$ cat src/rtl/regdest_pipe.sv
// Destination-tag pipeline (ID/EX, EX/MEM, MEM/WB) for the CPU: load-use
// hazard detection, bubble insertion, branch flush, memory-wait freeze, stall counter.
module regdest_pipe #(
  parameter int STALL_CNT_W = 16
) (
  input  logic                   clk,
  input  logic                   reset,
  input  logic [4:0]             ID_rs,
  input  logic [4:0]             ID_rt,
  input  logic                   ID_uses_rt,
  input  logic [4:0]             ID_WriteReg,
  input  logic                   ID_RegWrite,
  input  logic                   ID_MemRead,
  input  logic                   flush,
  input  logic                   mem_wait,
  output logic                   stall,
  output logic [4:0]             EX_WriteReg,
  output logic                   EX_RegWrite,
  output logic                   EX_MemRead,
  output logic [4:0]             MEMWriteReg,
  output logic                   MemRegWrite,
  output logic                   MEMMemRead,
  output logic [4:0]             WBWriteReg,
  output logic                   WbRegWrite,
  output logic [STALL_CNT_W-1:0] stall_count
);

  logic hz;
  logic id_writes;

  // A load in EX whose destination is read by the ID instruction cannot be
  // forwarded in time; $0 never creates a dependency.
  always_comb begin
    hz = EX_MemRead && (EX_WriteReg != 5'd0) &&
         ((EX_WriteReg == ID_rs) || (ID_uses_rt && (EX_WriteReg == ID_rt)));
    stall = mem_wait || (hz && !flush);
    id_writes = ID_RegWrite && (ID_WriteReg != 5'd0);
  end

  always_ff @(posedge clk or posedge reset) begin
    if (reset) begin
      EX_WriteReg <= 5'd0;
      EX_RegWrite <= 1'b0;
      EX_MemRead  <= 1'b0;
      MEMWriteReg <= 5'd0;
      MemRegWrite <= 1'b0;
      MEMMemRead  <= 1'b0;
      WBWriteReg  <= 5'd0;
      WbRegWrite  <= 1'b0;
      stall_count <= '0;
    end else if (!mem_wait) begin
      MEMWriteReg <= EX_WriteReg;
      MemRegWrite <= EX_RegWrite;
      MEMMemRead  <= EX_MemRead;
      WBWriteReg  <= MEMWriteReg;
      WbRegWrite  <= MemRegWrite;
      if (flush || hz) begin
        EX_WriteReg <= 5'd0;
        EX_RegWrite <= 1'b0;
        EX_MemRead  <= 1'b0;
        // Only genuine load-use bubbles are counted; a flush wins over a hazard.
        if (!flush && (stall_count != '1))
          stall_count <= stall_count + STALL_CNT_W'(1);
      end else begin
        EX_WriteReg <= id_writes ? ID_WriteReg : 5'd0;
        EX_RegWrite <= id_writes;
        EX_MemRead  <= ID_MemRead;
      end
    end
  end

endmodule

$ cat config.mk
export PLATFORM = ihp-sg13g2
export DESIGN_NAME = regdest_pipe
export DESIGN_NICKNAME = d
export VERILOG_FILES = /design/src/rtl/regdest_pipe.sv
export SDC_FILE = /design/constraint.sdc
export NUM_CORES = 1
export LEC_CHECK = 0
export BUFFER_PORTS_ARGS = -buffer_cell sg13g2_buf_2
export CORE_MARGIN = 20
export CORE_UTILIZATION = 40
export CTS_CLUSTER_SIZE = 8
export DETAILED_ROUTE_END_ITERATION = 10
export HOLD_SLACK_MARGIN = 0.06
export PLACE_DENSITY = 0.63
export SYNTH_ARGS = -nofsm -noshare
export SYNTH_HDL_FRONTEND = slang
export SYNTH_SLANG_ARGS = --single-unit
$ cat constraint.sdc
create_clock -name clk -period 1.9 [get_ports clk]
set_input_delay 0.475 -clock clk [delete_from_list [all_inputs] [get_ports clk]]
set_output_delay 0.475 -clock clk [all_outputs]
set_load 0.02 [all_outputs]
=== Word-level counts from Yosys, hierarchy flattened ===
Index checks and enable logic that the tools add are counted.

* Output and inout port bits: 37
* Register bits after elaboration: 36

* Bitwise logic cells: 1
* Equality and inequality tests: 3
* Mux-type cells: 4
* Reduce and logical (&&, ||, !) cells: 13
* Add/subtract/negate cells: 1

{| class="wikitable"
|+ Operator list
! kind !! number
|-
| 16-bit by 1-bit adder with 16-bit output (second input constant) || 1
|-
| 16-bit inequality test (second input constant) || 1
|-
| 5-bit == test || 2
|-
| 5-bit two-way mux || 2
|-
| 5-bit nonzero test || 2
|-
| 1-bit logical AND || 6
|-
| 1-bit logical OR || 3
|-
| 3-bit AND reduction || 1
|-
| 1-bit two-way mux || 2
|-
| 1-bit logical NOT || 1
|-
| 1-bit NOT || 1
|}

=== Depth between registers and ports, before layout ===
Gate-level depths: netlist of the first run.

* Word-level depth: 6
* Mapped depth: 6

=== Worst setup path after synthesis of the first run ===
OpenSTA, ideal clock, no wires.

* Path kind: in2out
* Start point: input ID_rt[3]
* End point: output stall
* Buffers on the path: 0
* Slack: 0.203 ns
* Data arrival time: 1.222 ns
* Required time: 1.425 ns
* Stages on the path: 5
* Path through: xor2_1 > nor4_1 > a22oi_1 > or2_1 > o21ai_1

* Cells in the longest elaborated chain, start to end: 6

{| class="wikitable"
|+ RTL lines
! what !! RTL line !! source
|-
| from (decl) || 9 || <nowiki>input logic [4:0] ID_rt,</nowiki>
|-
| 5-bit == test || 35 || <nowiki>((EX_WriteReg == ID_rs) || (ID_uses_rt && (EX_WriteReg == ID_rt)));</nowiki>
|-
| 1-bit logical AND || 35 ||
|-
| 1-bit logical OR || 35 ||
|-
| 1-bit logical AND || 34 || <nowiki>hz = EX_MemRead && (EX_WriteReg != 5'd0) &&</nowiki>
|-
| 1-bit logical AND || 36 || <nowiki>stall = mem_wait || (hz && !flush);</nowiki>
|-
| 1-bit logical OR || 36 ||
|-
| to (decl) || 16 || <nowiki>output logic stall,</nowiki>
|}

No other way between the ends.

=== Worst setup path in the final report of the first run ===
Same ends and word-level chain as after synthesis.

==> flow_metrics.py, run 1 <==
metrics = {
    "outcome": {
        "outcome": "complete, no violations",
    },
    "final_layout": {
        "regArea_um2": 1764,
        "num-nets-final": 243,
        "fill_cells": 415,
        "syn_to_final_growth_pct": 25.76,
        "drive_above_1_share_pct": 31.39,
        "instances_no_fill": 223,
        "multi_input_area_um2": 1150,
        "antenna_cells": 0,
    },
    "clock_network": {
        "cts_setup_buffers": 0,
        "cts_made_buffers": 9,
        "cts.hold.buffers_added": 0,
        "clkSlewWorstSetupHoldPaths_ns": 0.04,
        "clkLatencyLatePin_ns": 0.22,
        "cts-root-buf": "buf_4",
        "cts_resized": 0,
        "clock-sinks": 36,
        "cts_tree": "done",
        "clockBufferDepth": 2,
        "h-tree-depth": 3,
    },
    "grt": {
        "grt_first_pass_wirelength_mm": 9.324,
        "grt_pass1_vias": 1400,
        "grt.total_usage_pct": 5.482,
        "metal4_usage_pct": 0,
        "antenna_found_initial": 0,
        "metal3_usage_pct": 9.183,
        "grt_max_degree": 9,
        "busiest_layer": "Metal2",
        "use_metal2_pct": 13.25,
        "gr-total-overflow": 0,
    },
    "logic_synthesis": {
        "synthesis.nets": 162,
        "synth_area_leaders": "dfrbpq_1 (59%), mux2_1 (9.2%), xor2_1 (5.9%), xnor2_1 (5.4%), nand2_1 (3.7%)",
        "ys_seq_area_share_pct": 59.34,
        "synthDominantCellAreaShare_pct": 59.34,
        "synthCells": 140,
        "synth_seq_cells": 36,
        "syn-cell-area_um2": 2972,
        "yosysTopAreaCell": "dfrbpq_1",
        "synthDistinctLibCells": 22,
        "synth_area_per_cell_um2": 21.23,
        "ys_warn_count": 1,
    },
    "power_and_ir_drop": {
        "power.share.sequential_pct": 69.1,
        "powerDensity_nw_per_um2": 422.5,
        "power.leakage_nw": 231.2,
        "pwr-share-comb_pct": 8.4,
        "power.switching_w": 0.0002648,
        "switching_share_pct": 16.77,
        "p_int_w": 0.001314,
        "ir_drop_v": 0.003515,
        "pwr-share-clk_pct": 22.5,
    },
    "sta": {
        "finalCriticalPeriod_ns": 1.794,
        "finalHoldViolCount": 0,
        "worst_pin_slew_ns": 0.2827,
        "slew_viol_final": 0,
        "finClkSkew_ns": 0.004454,
        "drv_fanout": 0,
        "max_freq_mhz": 557.4,
        "slew_headroom_pct": 88.72,
        "setup_viol": 0,
        "rsz0062_at_grt": "no",
        "timing.final.crit_share_pct": 94.43,
        "setup_tns_ns": 0,
    },
    "route": {
        "dr.first_iter.drc_count": 36,
        "wl_mm": 6.014,
        "antenna_left": 0,
        "wl_per_cell_um": 26.97,
        "via_per_inst": 5.619,
        "dr.pass1.iters": 4,
        "num_vias": 1253,
        "drcViolationCount": 0,
    },
    "floorplan": {
        "start_util_pct": 41.59,
        "io_pins": 59,
        "rows": 22,
        "num_tap_cells": 0,
        "coreArea_um2": 7145,
        "fp.dieH_um": 126.2,
        "die-area_um2": 15930,
        "die_w_um": 126.2,
    },
    "job": {
        "cap_violations": 0,
    },
    "place": {
        "place_congestion": 0.5502,
        "dp.cells": 210,
        "hpwl_mm": 4.861,
        "io_buffers": 58,
    },
    "critical_path": {
        "crit_type": "in -> out",
        "ff2ff_setup_slack_ns": 0.38,
        "cp_data_arrival_time_ns": 1.32,
        "cp.required_ns": 1.42,
        "crit_path_max_fanout": 2,
        "cp-start-kind": "input pin",
        "critPathCaptureType": "primary output",
    },
    "worst_hold_path": {
        "hp-class": "reg -> reg",
    },
}
per-stage QoR:
stage	setup slack [ns]	power [W]	utilization, %	area (um^2)	hold slack [ns]
2_1_floorplan	0.2033	0.001172	-	2972	0.3254
3_3_place_gp	0.1216	0.001235	50.18	3585	0.2763
3_5_place_dp	0.09635	0.001239	50.18	3585	0.2882
4_1_cts	0.09942	0.001600	52.31	3738	0.2990
5_1_grt	0.04564	0.001640	52.31	3738	0.3172
6_report	0.1058	0.001579	52.31	3738	0.2974
synth_stat cells:
master and n:
nand2b_1 3, xnor2_1 11, nor4_1 3, dfrbpq_1 36, and4_1 2, nor3_1 3
nor4_2 2, and4_2 1, and2_1 3, a21o_1 1, nand4_1 4, inv_1 8
xor2_1 12, mux2_1 15, buf_1 2, nand2_1 15, o21ai_1 9, nor2_1 2
or2_1 2, or4_1 1, nand3_1 4, a22oi_1 1
cell families after synthesis:
kind of cell | after synthesis | synth area share, %
multiplexers | 15 | 9.158
AND/OR/NAND/NOR | 45 | 14.77
XOR/XNOR | 23 | 11.23
buffers and inverters | 10 | 1.954
AO/OA/AOI/OAI | 11 | 3.540
flip-flops | 36 | 59.34
flip-flops by register name, indices dropped and copies added, names as in the netlist, 5 cells and up:
name and flops:
stall_count 16, EX_WriteReg 5, MEMWriteReg 5, WBWriteReg 5
metal layers:
metal	wire length [um]	share of wire, %	vias to the layer above
Metal2	3061	51	565
Metal4	78	1.3	0
Metal1	-	-	676
Metal5	0	0	-
Metal3	2874	48	12
critical path, stage by stage:
cell,delay (ns)
buf_2,0.06
xor2_1,0.10
nor4_1,0.18
a22oi_1,0.13
or2_1,0.15
o21ai_1,0.10
buf_2,0.13
layout by cell type, fill, tap and decap left out, types with 2 or more instances in the layout:
| master | instances |
|---|---|
| mux2_1 | 15 |
| and2_1 | 3 |
| dfrbpq_1 | 36 |
| nor3_1 | 3 |
| or2_1 | 2 |
| buf_1 | 14 |
| nand2b_1 | 3 |
| nand2_1 | 15 |
| nand4_1 | 4 |
| nor4_2 | 2 |
| buf_4 | 9 |
| xor2_1 | 12 |
| buf_2 | 58 |
| o21ai_1 | 9 |
| nor4_1 | 3 |
| inv_1 | 12 |
| and4_1 | 2 |
| nor2_1 | 2 |
| nand3_1 | 4 |
| xnor2_1 | 11 |
final cells by class:
class / count / share of cell area [%]
Timing Repair Buffer: 72 / 16.80
Sequential cell: 36 / 47.18
Multi-Input combinational cell: 94 / 30.78
Inverter: 8 / 1.165
Clock buffer: 9 / 3.495
Clock inverter: 4 / 0.5825
power by group through the flow:
| stage | registers (W) | clock network [W] | logic, W |
|---|---|---|---|
| global placement | 0.00110 | 0 | 0.000132 |
| finish | 0.00109 | 0.000355 | 0.000133 |
| detailed placement | 0.00110 | 0 | 0.000136 |
| floorplan | 0.00112 | 0 | 0.0000522 |
| CTS | 0.00109 | 0.000372 | 0.000136 |
| global route | 0.00109 | 0.000402 | 0.000145 |
worst paths after layout:
path,start,end,depth (start not counted)
max,ID_rt[3],stall,7
min,stall_count[6]$_DFFE_PP0P_,stall_count[6]$_DFFE_PP0P_,1
max reg2reg,EX_WriteReg[2]$_DFFE_PP0N_,stall_count[14]$_DFFE_PP0P_,7
min reg2reg,stall_count[6]$_DFFE_PP0P_,stall_count[6]$_DFFE_PP0P_,1
max in group asynchronous,reset,WBWriteReg[2]$_DFFE_PP0N_,4
min in group asynchronous,reset,stall_count[1]$_DFFE_PP0P_,2
Note: power is estimated with default switching activity, not from simulation.
==> run 2, diff against run 1 <==
--- a/config.mk
+++ b/config.mk
@@ -7,11 +7,11 @@
 export LEC_CHECK = 0
 export BUFFER_PORTS_ARGS = -buffer_cell sg13g2_buf_2
 export CORE_MARGIN = 20
-export CORE_UTILIZATION = 40
+export CORE_UTILIZATION = 30
 export CTS_CLUSTER_SIZE = 8
 export DETAILED_ROUTE_END_ITERATION = 10
 export HOLD_SLACK_MARGIN = 0.06
-export PLACE_DENSITY = 0.63
+export PLACE_DENSITY = 0.49
 export SYNTH_ARGS = -nofsm -noshare
 export SYNTH_HDL_FRONTEND = slang
 export SYNTH_SLANG_ARGS = --single-unit
==> constraint.sdc (replaced) <==
create_clock -name clk -period 2.3 [get_ports clk]
set_input_delay 0.575 -clock clk [delete_from_list [all_inputs] [get_ports clk]]
set_output_delay 0.575 -clock clk [all_outputs]
set_load 0.02 [all_outputs]
==> run 2 against run 1 <==
Compared with the run above:
- global-route usage down 0.81 points
- sequential cell count unchanged
- register-to-register slack better by 0.31 ns
- clock power down 18%
- combinational power down 19%
- clock skew about the same
- total power down 18%
- count of clock-buffer cells in the layout unchanged
- largest power group unchanged
==> flow_metrics.py, run 2 (synthesis results as in run 1) <==
metrics = {
    "outcome": {
        "outcome": "complete, no violations",
    },
    "sta": {
        "finalHoldViolCount": 0,
        "setup_tns_ns": 0,
        "max_freq_mhz": 471.3,
        "finalCriticalPeriod_ns": 2.122,
        "finClkSkew_ns": 0.004753,
        "worst_pin_slew_ns": 0.3516,
        "slew_viol_final": 0,
        "whs_ns": 0.2930,
        "slew_headroom_pct": 85.98,
        "timing.final.crit_share_pct": 92.24,
        "setup_viol": 0,
        "drv_fanout": 0,
        "rsz0062_at_grt": "no",
    },
    "clock_network": {
        "clkLatencyLatePin_ns": 0.22,
        "cts_resized": 0,
        "h-tree-depth": 3,
        "cts.hold.buffers_added": 0,
        "cts-root-buf": "buf_4",
        "cts_tree": "done",
        "clock-sinks": 36,
        "cts_setup_buffers": 0,
        "cts_made_buffers": 9,
        "clkSlewWorstSetupHoldPaths_ns": 0.04,
        "clockBufferDepth": 2,
    },
    "floorplan": {
        "start_util_pct": 31.65,
        "coreArea_um2": 9390,
        "die-area_um2": 19470,
        "die_w_um": 139.5,
        "rows": 25,
        "io_pins": 59,
        "fp.dieH_um": 139.5,
        "num_tap_cells": 0,
    },
    "route": {
        "via_per_inst": 5.664,
        "wl_per_cell_um": 29.17,
        "num_vias": 1229,
        "dr.pass1.iters": 3,
        "dr.first_iter.drc_count": 54,
        "antenna_left": 0,
        "drcViolationCount": 0,
        "wl_mm": 6.330,
    },
    "power_and_ir_drop": {
        "ir_drop_v": 0.005833,
        "powerDensity_nw_per_um2": 352.4,
        "power.leakage_nw": 371.4,
        "totalPowerFinal_w": 0.001302,
    },
    "critical_path": {
        "crit_type": "in -> out",
        "crit_path_max_fanout": 5,
        "cp.required_ns": 1.73,
        "critPathCaptureType": "primary output",
        "reg2reg_depth": 6,
        "reg2reg_from": "EX_WriteReg[3]$_DFFE_PP0N_",
        "ff2ff_setup_slack_ns": 0.69,
        "cp_data_arrival_time_ns": 1.55,
        "rr_endpoint": "stall_count[6]$_DFFE_PP0P_",
        "cp-start-kind": "input pin",
        "critPathLaunch": "ID_rt[3]",
    },
    "final_layout": {
        "syn_to_final_growth_pct": 24.30,
        "fill_cells": 596,
        "final_common_cell": "buf_2",
        "num-nets-final": 237,
        "drive_above_1_share_pct": 32.26,
        "largest_reg_flops": 16,
        "antenna_cells": 0,
        "mostFrequentLayoutCells": "buf_2 (58), dfrbpq_1 (36), nand2_1 (15), mux2_1 (15)",
        "max_flop_register": "stall_count",
    },
    "worst_hold_path": {
        "hp-class": "reg -> reg",
        "holdPathEnd": "stall_count[10]$_DFFE_PP0P_",
        "holdPathStages": 1,
        "hold_start": "stall_count[10]$_DFFE_PP0P_",
    },
    "grt": {
        "grt_max_degree": 9,
        "grt_first_pass_wirelength_mm": 9.748,
        "gr-total-overflow": 0,
        "grt.total_usage_pct": 4.668,
        "grt_pass1_vias": 1380,
        "antenna_found_initial": 0,
    },
    "job": {
        "cap_violations": 0,
    },
    "place": {
        "place_congestion": 0.5463,
        "hpwl_mm": 5.174,
        "io_buffers": 58,
    },
}
[run 2: cell count changes in the layout (fill, tap and decap cells not counted)]
cell   delta
buf_1     -6
[run 2: report_power, final]
part | internal, W | switching, W
logic | 0.0000518 | 0.0000563
clock network | 0.000148 | 0.000143
registers | 0.000884 | 0.0000179
[run 2: how the worst max path moves through the flow]
stage / slack, ns / to / cells past startpoint
floorplan: 0.40 / stall / 5
global placement: 0.21 / stall / 7
detailed placement: 0.17 / stall / 7
CTS: 0.17 / stall / 7
global route: 0.10 / stall / 7
finish: 0.18 / stall / 7
[run 2: layer usage]
metal	vias up	wire [um]	global-route usage (%)
Metal5	-	0	0
Metal2	557	3484	11.75
Metal4	0	34	0
Metal3	4	2812	7.446
Metal1	668	-	-
[run 2: per-stage QoR]
stage	utilization, %	setup slack [ns]	cells	instance area (um^2)
floorplan	-	0.4033	140	2972
global placement	37.72	0.2111	204	3542
detailed placement	37.72	0.1719	204	3542
CTS	39.34	0.1698	217	3694
global route	39.34	0.1027	217	3694
finish	39.34	0.1784	217	3694
[run 2: final cells by class]
type | instances | area [um^2] | share of cell area (%)
repair buffers | 66 | 584.2 | 15.82
clock buffers | 9 | 130.6 | 3.536
clock inverters | 4 | 21.77 | 0.5894
flip-flops and latches | 36 | 1764 | 47.74
inverters | 8 | 43.55 | 1.179
multi-input cells | 94 | 1150 | 31.14
[run 2: critical path, cell delays in order]
cell	delay, ns
buf_2	0.06
xor2_1	0.09
nor4_1	0.21
a22oi_1	0.18
or2_1	0.20
o21ai_1	0.10
buf_2	0.12
==> run 3, diff against run 2 <==
==> constraint.sdc (replaced) <==
create_clock -name clk -period 2.4 [get_ports clk]
set_input_delay 0.6 -clock clk [delete_from_list [all_inputs] [get_ports clk]]
set_output_delay 0.6 -clock clk [all_outputs]
set_load 0.02 [all_outputs]
==> run 3 against run 2 <==
Compared with the run above:
- register-to-register slack better by 0.17 ns
- final area up 0.39%
- clock skew down 0.0027 ns
==> flow_metrics.py, run 3 (synthesis results as in run 1) <==
metrics = {
    "route": {
        "drcViolationCount": 0,
        "via_per_inst": 5.776,
        "metal3_length_mm": 2.860,
        "routed.top_layer": "Metal4",
        "dr.first_iter.drc_count": 59,
        "dr.pass1.iters": 4,
        "wl_mm": 6.362,
        "wl_metal2_mm": 3.459,
        "antenna_left": 0,
        "wl_per_cell_um": 29.05,
        "metal4_length_um": 42,
        "num_vias": 1265,
    },
    "power_and_ir_drop": {
        "totalPowerFinal_w": 0.001246,
        "power.leakage_nw": 374.0,
        "ir_drop_v": 0.001601,
        "powerDensity_nw_per_um2": 335.8,
    },
    "sta": {
        "worst_pin_slew_ns": 0.3331,
        "setup_tns_ns": 0,
        "drv_fanout": 0,
        "slew_headroom_pct": 86.72,
        "fin_ws_ns": 0.2640,
        "finClkSkew_ns": 0.002068,
        "slew_viol_final": 0,
        "finalCriticalPeriod_ns": 2.136,
        "setup_viol": 0,
        "rsz0062_at_grt": "no",
        "finalHoldViolCount": 0,
        "timing.final.crit_share_pct": 89.00,
        "max_freq_mhz": 468.2,
    },
    "grt": {
        "grt_max_degree": 9,
        "grt_first_pass_wirelength_mm": 9.604,
        "gr-total-overflow": 0,
        "antenna_found_initial": 0,
        "grt_pass1_vias": 1359,
        "grt.total_usage_pct": 4.642,
    },
    "place": {
        "hpwl_mm": 5.195,
        "io_buffers": 58,
        "place_congestion": 0.5510,
        "pre_cts_ws_ns": 0.2569,
    },
    "floorplan": {
        "die-area_um2": 19470,
        "fp.dieH_um": 139.5,
        "num_tap_cells": 0,
        "rows": 25,
        "start_util_pct": 31.65,
        "die_w_um": 139.5,
        "io_pins": 59,
        "coreArea_um2": 9390,
    },
    "final_layout": {
        "drive_above_1_share_pct": 31.96,
        "max_flop_register": "stall_count",
        "regArea_um2": 1764,
        "fill_cells": 591,
        "final_common_cell": "buf_2",
        "num-nets-final": 239,
        "syn_to_final_growth_pct": 24.79,
        "antenna_cells": 0,
        "multi_input_area_um2": 1150,
        "largest_reg_flops": 16,
        "mostFrequentLayoutCells": "buf_2 (58), dfrbpq_1 (36), nand2_1 (15), mux2_1 (15)",
    },
    "clock_network": {
        "h-tree-depth": 3,
        "cts.hold.buffers_added": 0,
        "clkSlewWorstSetupHoldPaths_ns": 0.04,
        "clock-sinks": 36,
        "cts_resized": 0,
        "clkLatencyLatePin_ns": 0.22,
        "cts_made_buffers": 9,
        "cts_setup_buffers": 0,
        "cts-root-buf": "buf_4",
        "cts_tree": "done",
        "clockBufferDepth": 2,
    },
    "outcome": {
        "outcome": "complete, no violations",
    },
    "job": {
        "cap_violations": 0,
    },
    "critical_path": {
        "crit_type": "in -> out",
        "cp.required_ns": 1.80,
        "cp-start-kind": "input pin",
        "ff2ff_setup_slack_ns": 0.86,
        "critPathCaptureType": "primary output",
        "critPathLaunch": "ID_rt[3]",
        "cp_data_arrival_time_ns": 1.54,
        "crit_path_max_fanout": 5,
        "reg2reg_from": "EX_WriteReg[3]$_DFFE_PP0N_",
    },
    "worst_hold_path": {
        "hold_start": "stall_count[3]$_DFFE_PP0P_",
        "hp-class": "reg -> reg",
    },
}
run 3: changes by cell type in the layout (fill, tap and decap cells not counted), sizes merged:
cell,change
buf,+2
run 3: layout make-up:
type                       instances  share of cell area (%)
multi-input combinational         94                   31.02
sequential                        36                   47.55
clock inverter                     4                  0.5871
clock buffer                       9                   3.523
timing repair buffer              68                   16.14
inverter                           8                   1.174
run 3: routing by layer:
layer   vias to the layer above  global-route usage (%)
Metal4                        0                       0
Metal5                        -                       0
Metal3                        9                   7.536
Metal2                      589                   11.51
Metal1                      667                       -
run 3: metrics by stage:
step	cells	instance area [um^2]	hold WS, ns	util [%]
after floorplan	140	2972	0.3254	-
after global placement	206	3556	0.2768	37.87
after global routing	219	3709	0.3233	39.50
after detailed placement	206	3556	0.2895	37.87
after CTS	219	3709	0.3004	39.50
final	219	3709	0.2937	39.50
run 3: final timing paths:
| kind | cells past startpoint | end |
|---|---|---|
| max reg2reg | 6 | stall_count[6]$_DFFE_PP0P_ |
| max | 7 | stall |
| min reg2reg | 1 | stall_count[3]$_DFFE_PP0P_ |
| max in group asynchronous | 4 | WBWriteReg[4]$_DFFE_PP0N_ |
| min in group asynchronous | 2 | stall_count[2]$_DFFE_PP0P_ |
| min | 1 | stall_count[3]$_DFFE_PP0P_ |
run 3: critical path, stage by stage:
cell,delay [ns]
buf_2,0.06
xor2_1,0.10
nor4_1,0.17
a22oi_1,0.17
or2_1,0.19
o21ai_1,0.11
buf_2,0.13
run 3: report_power, final:
group	switching, W	internal (W)	total [W]
registers	0.0000169	0.000848	0.000865
clock network	0.000134	0.000142	0.000276
logic	0.0000548	0.0000501	0.000105
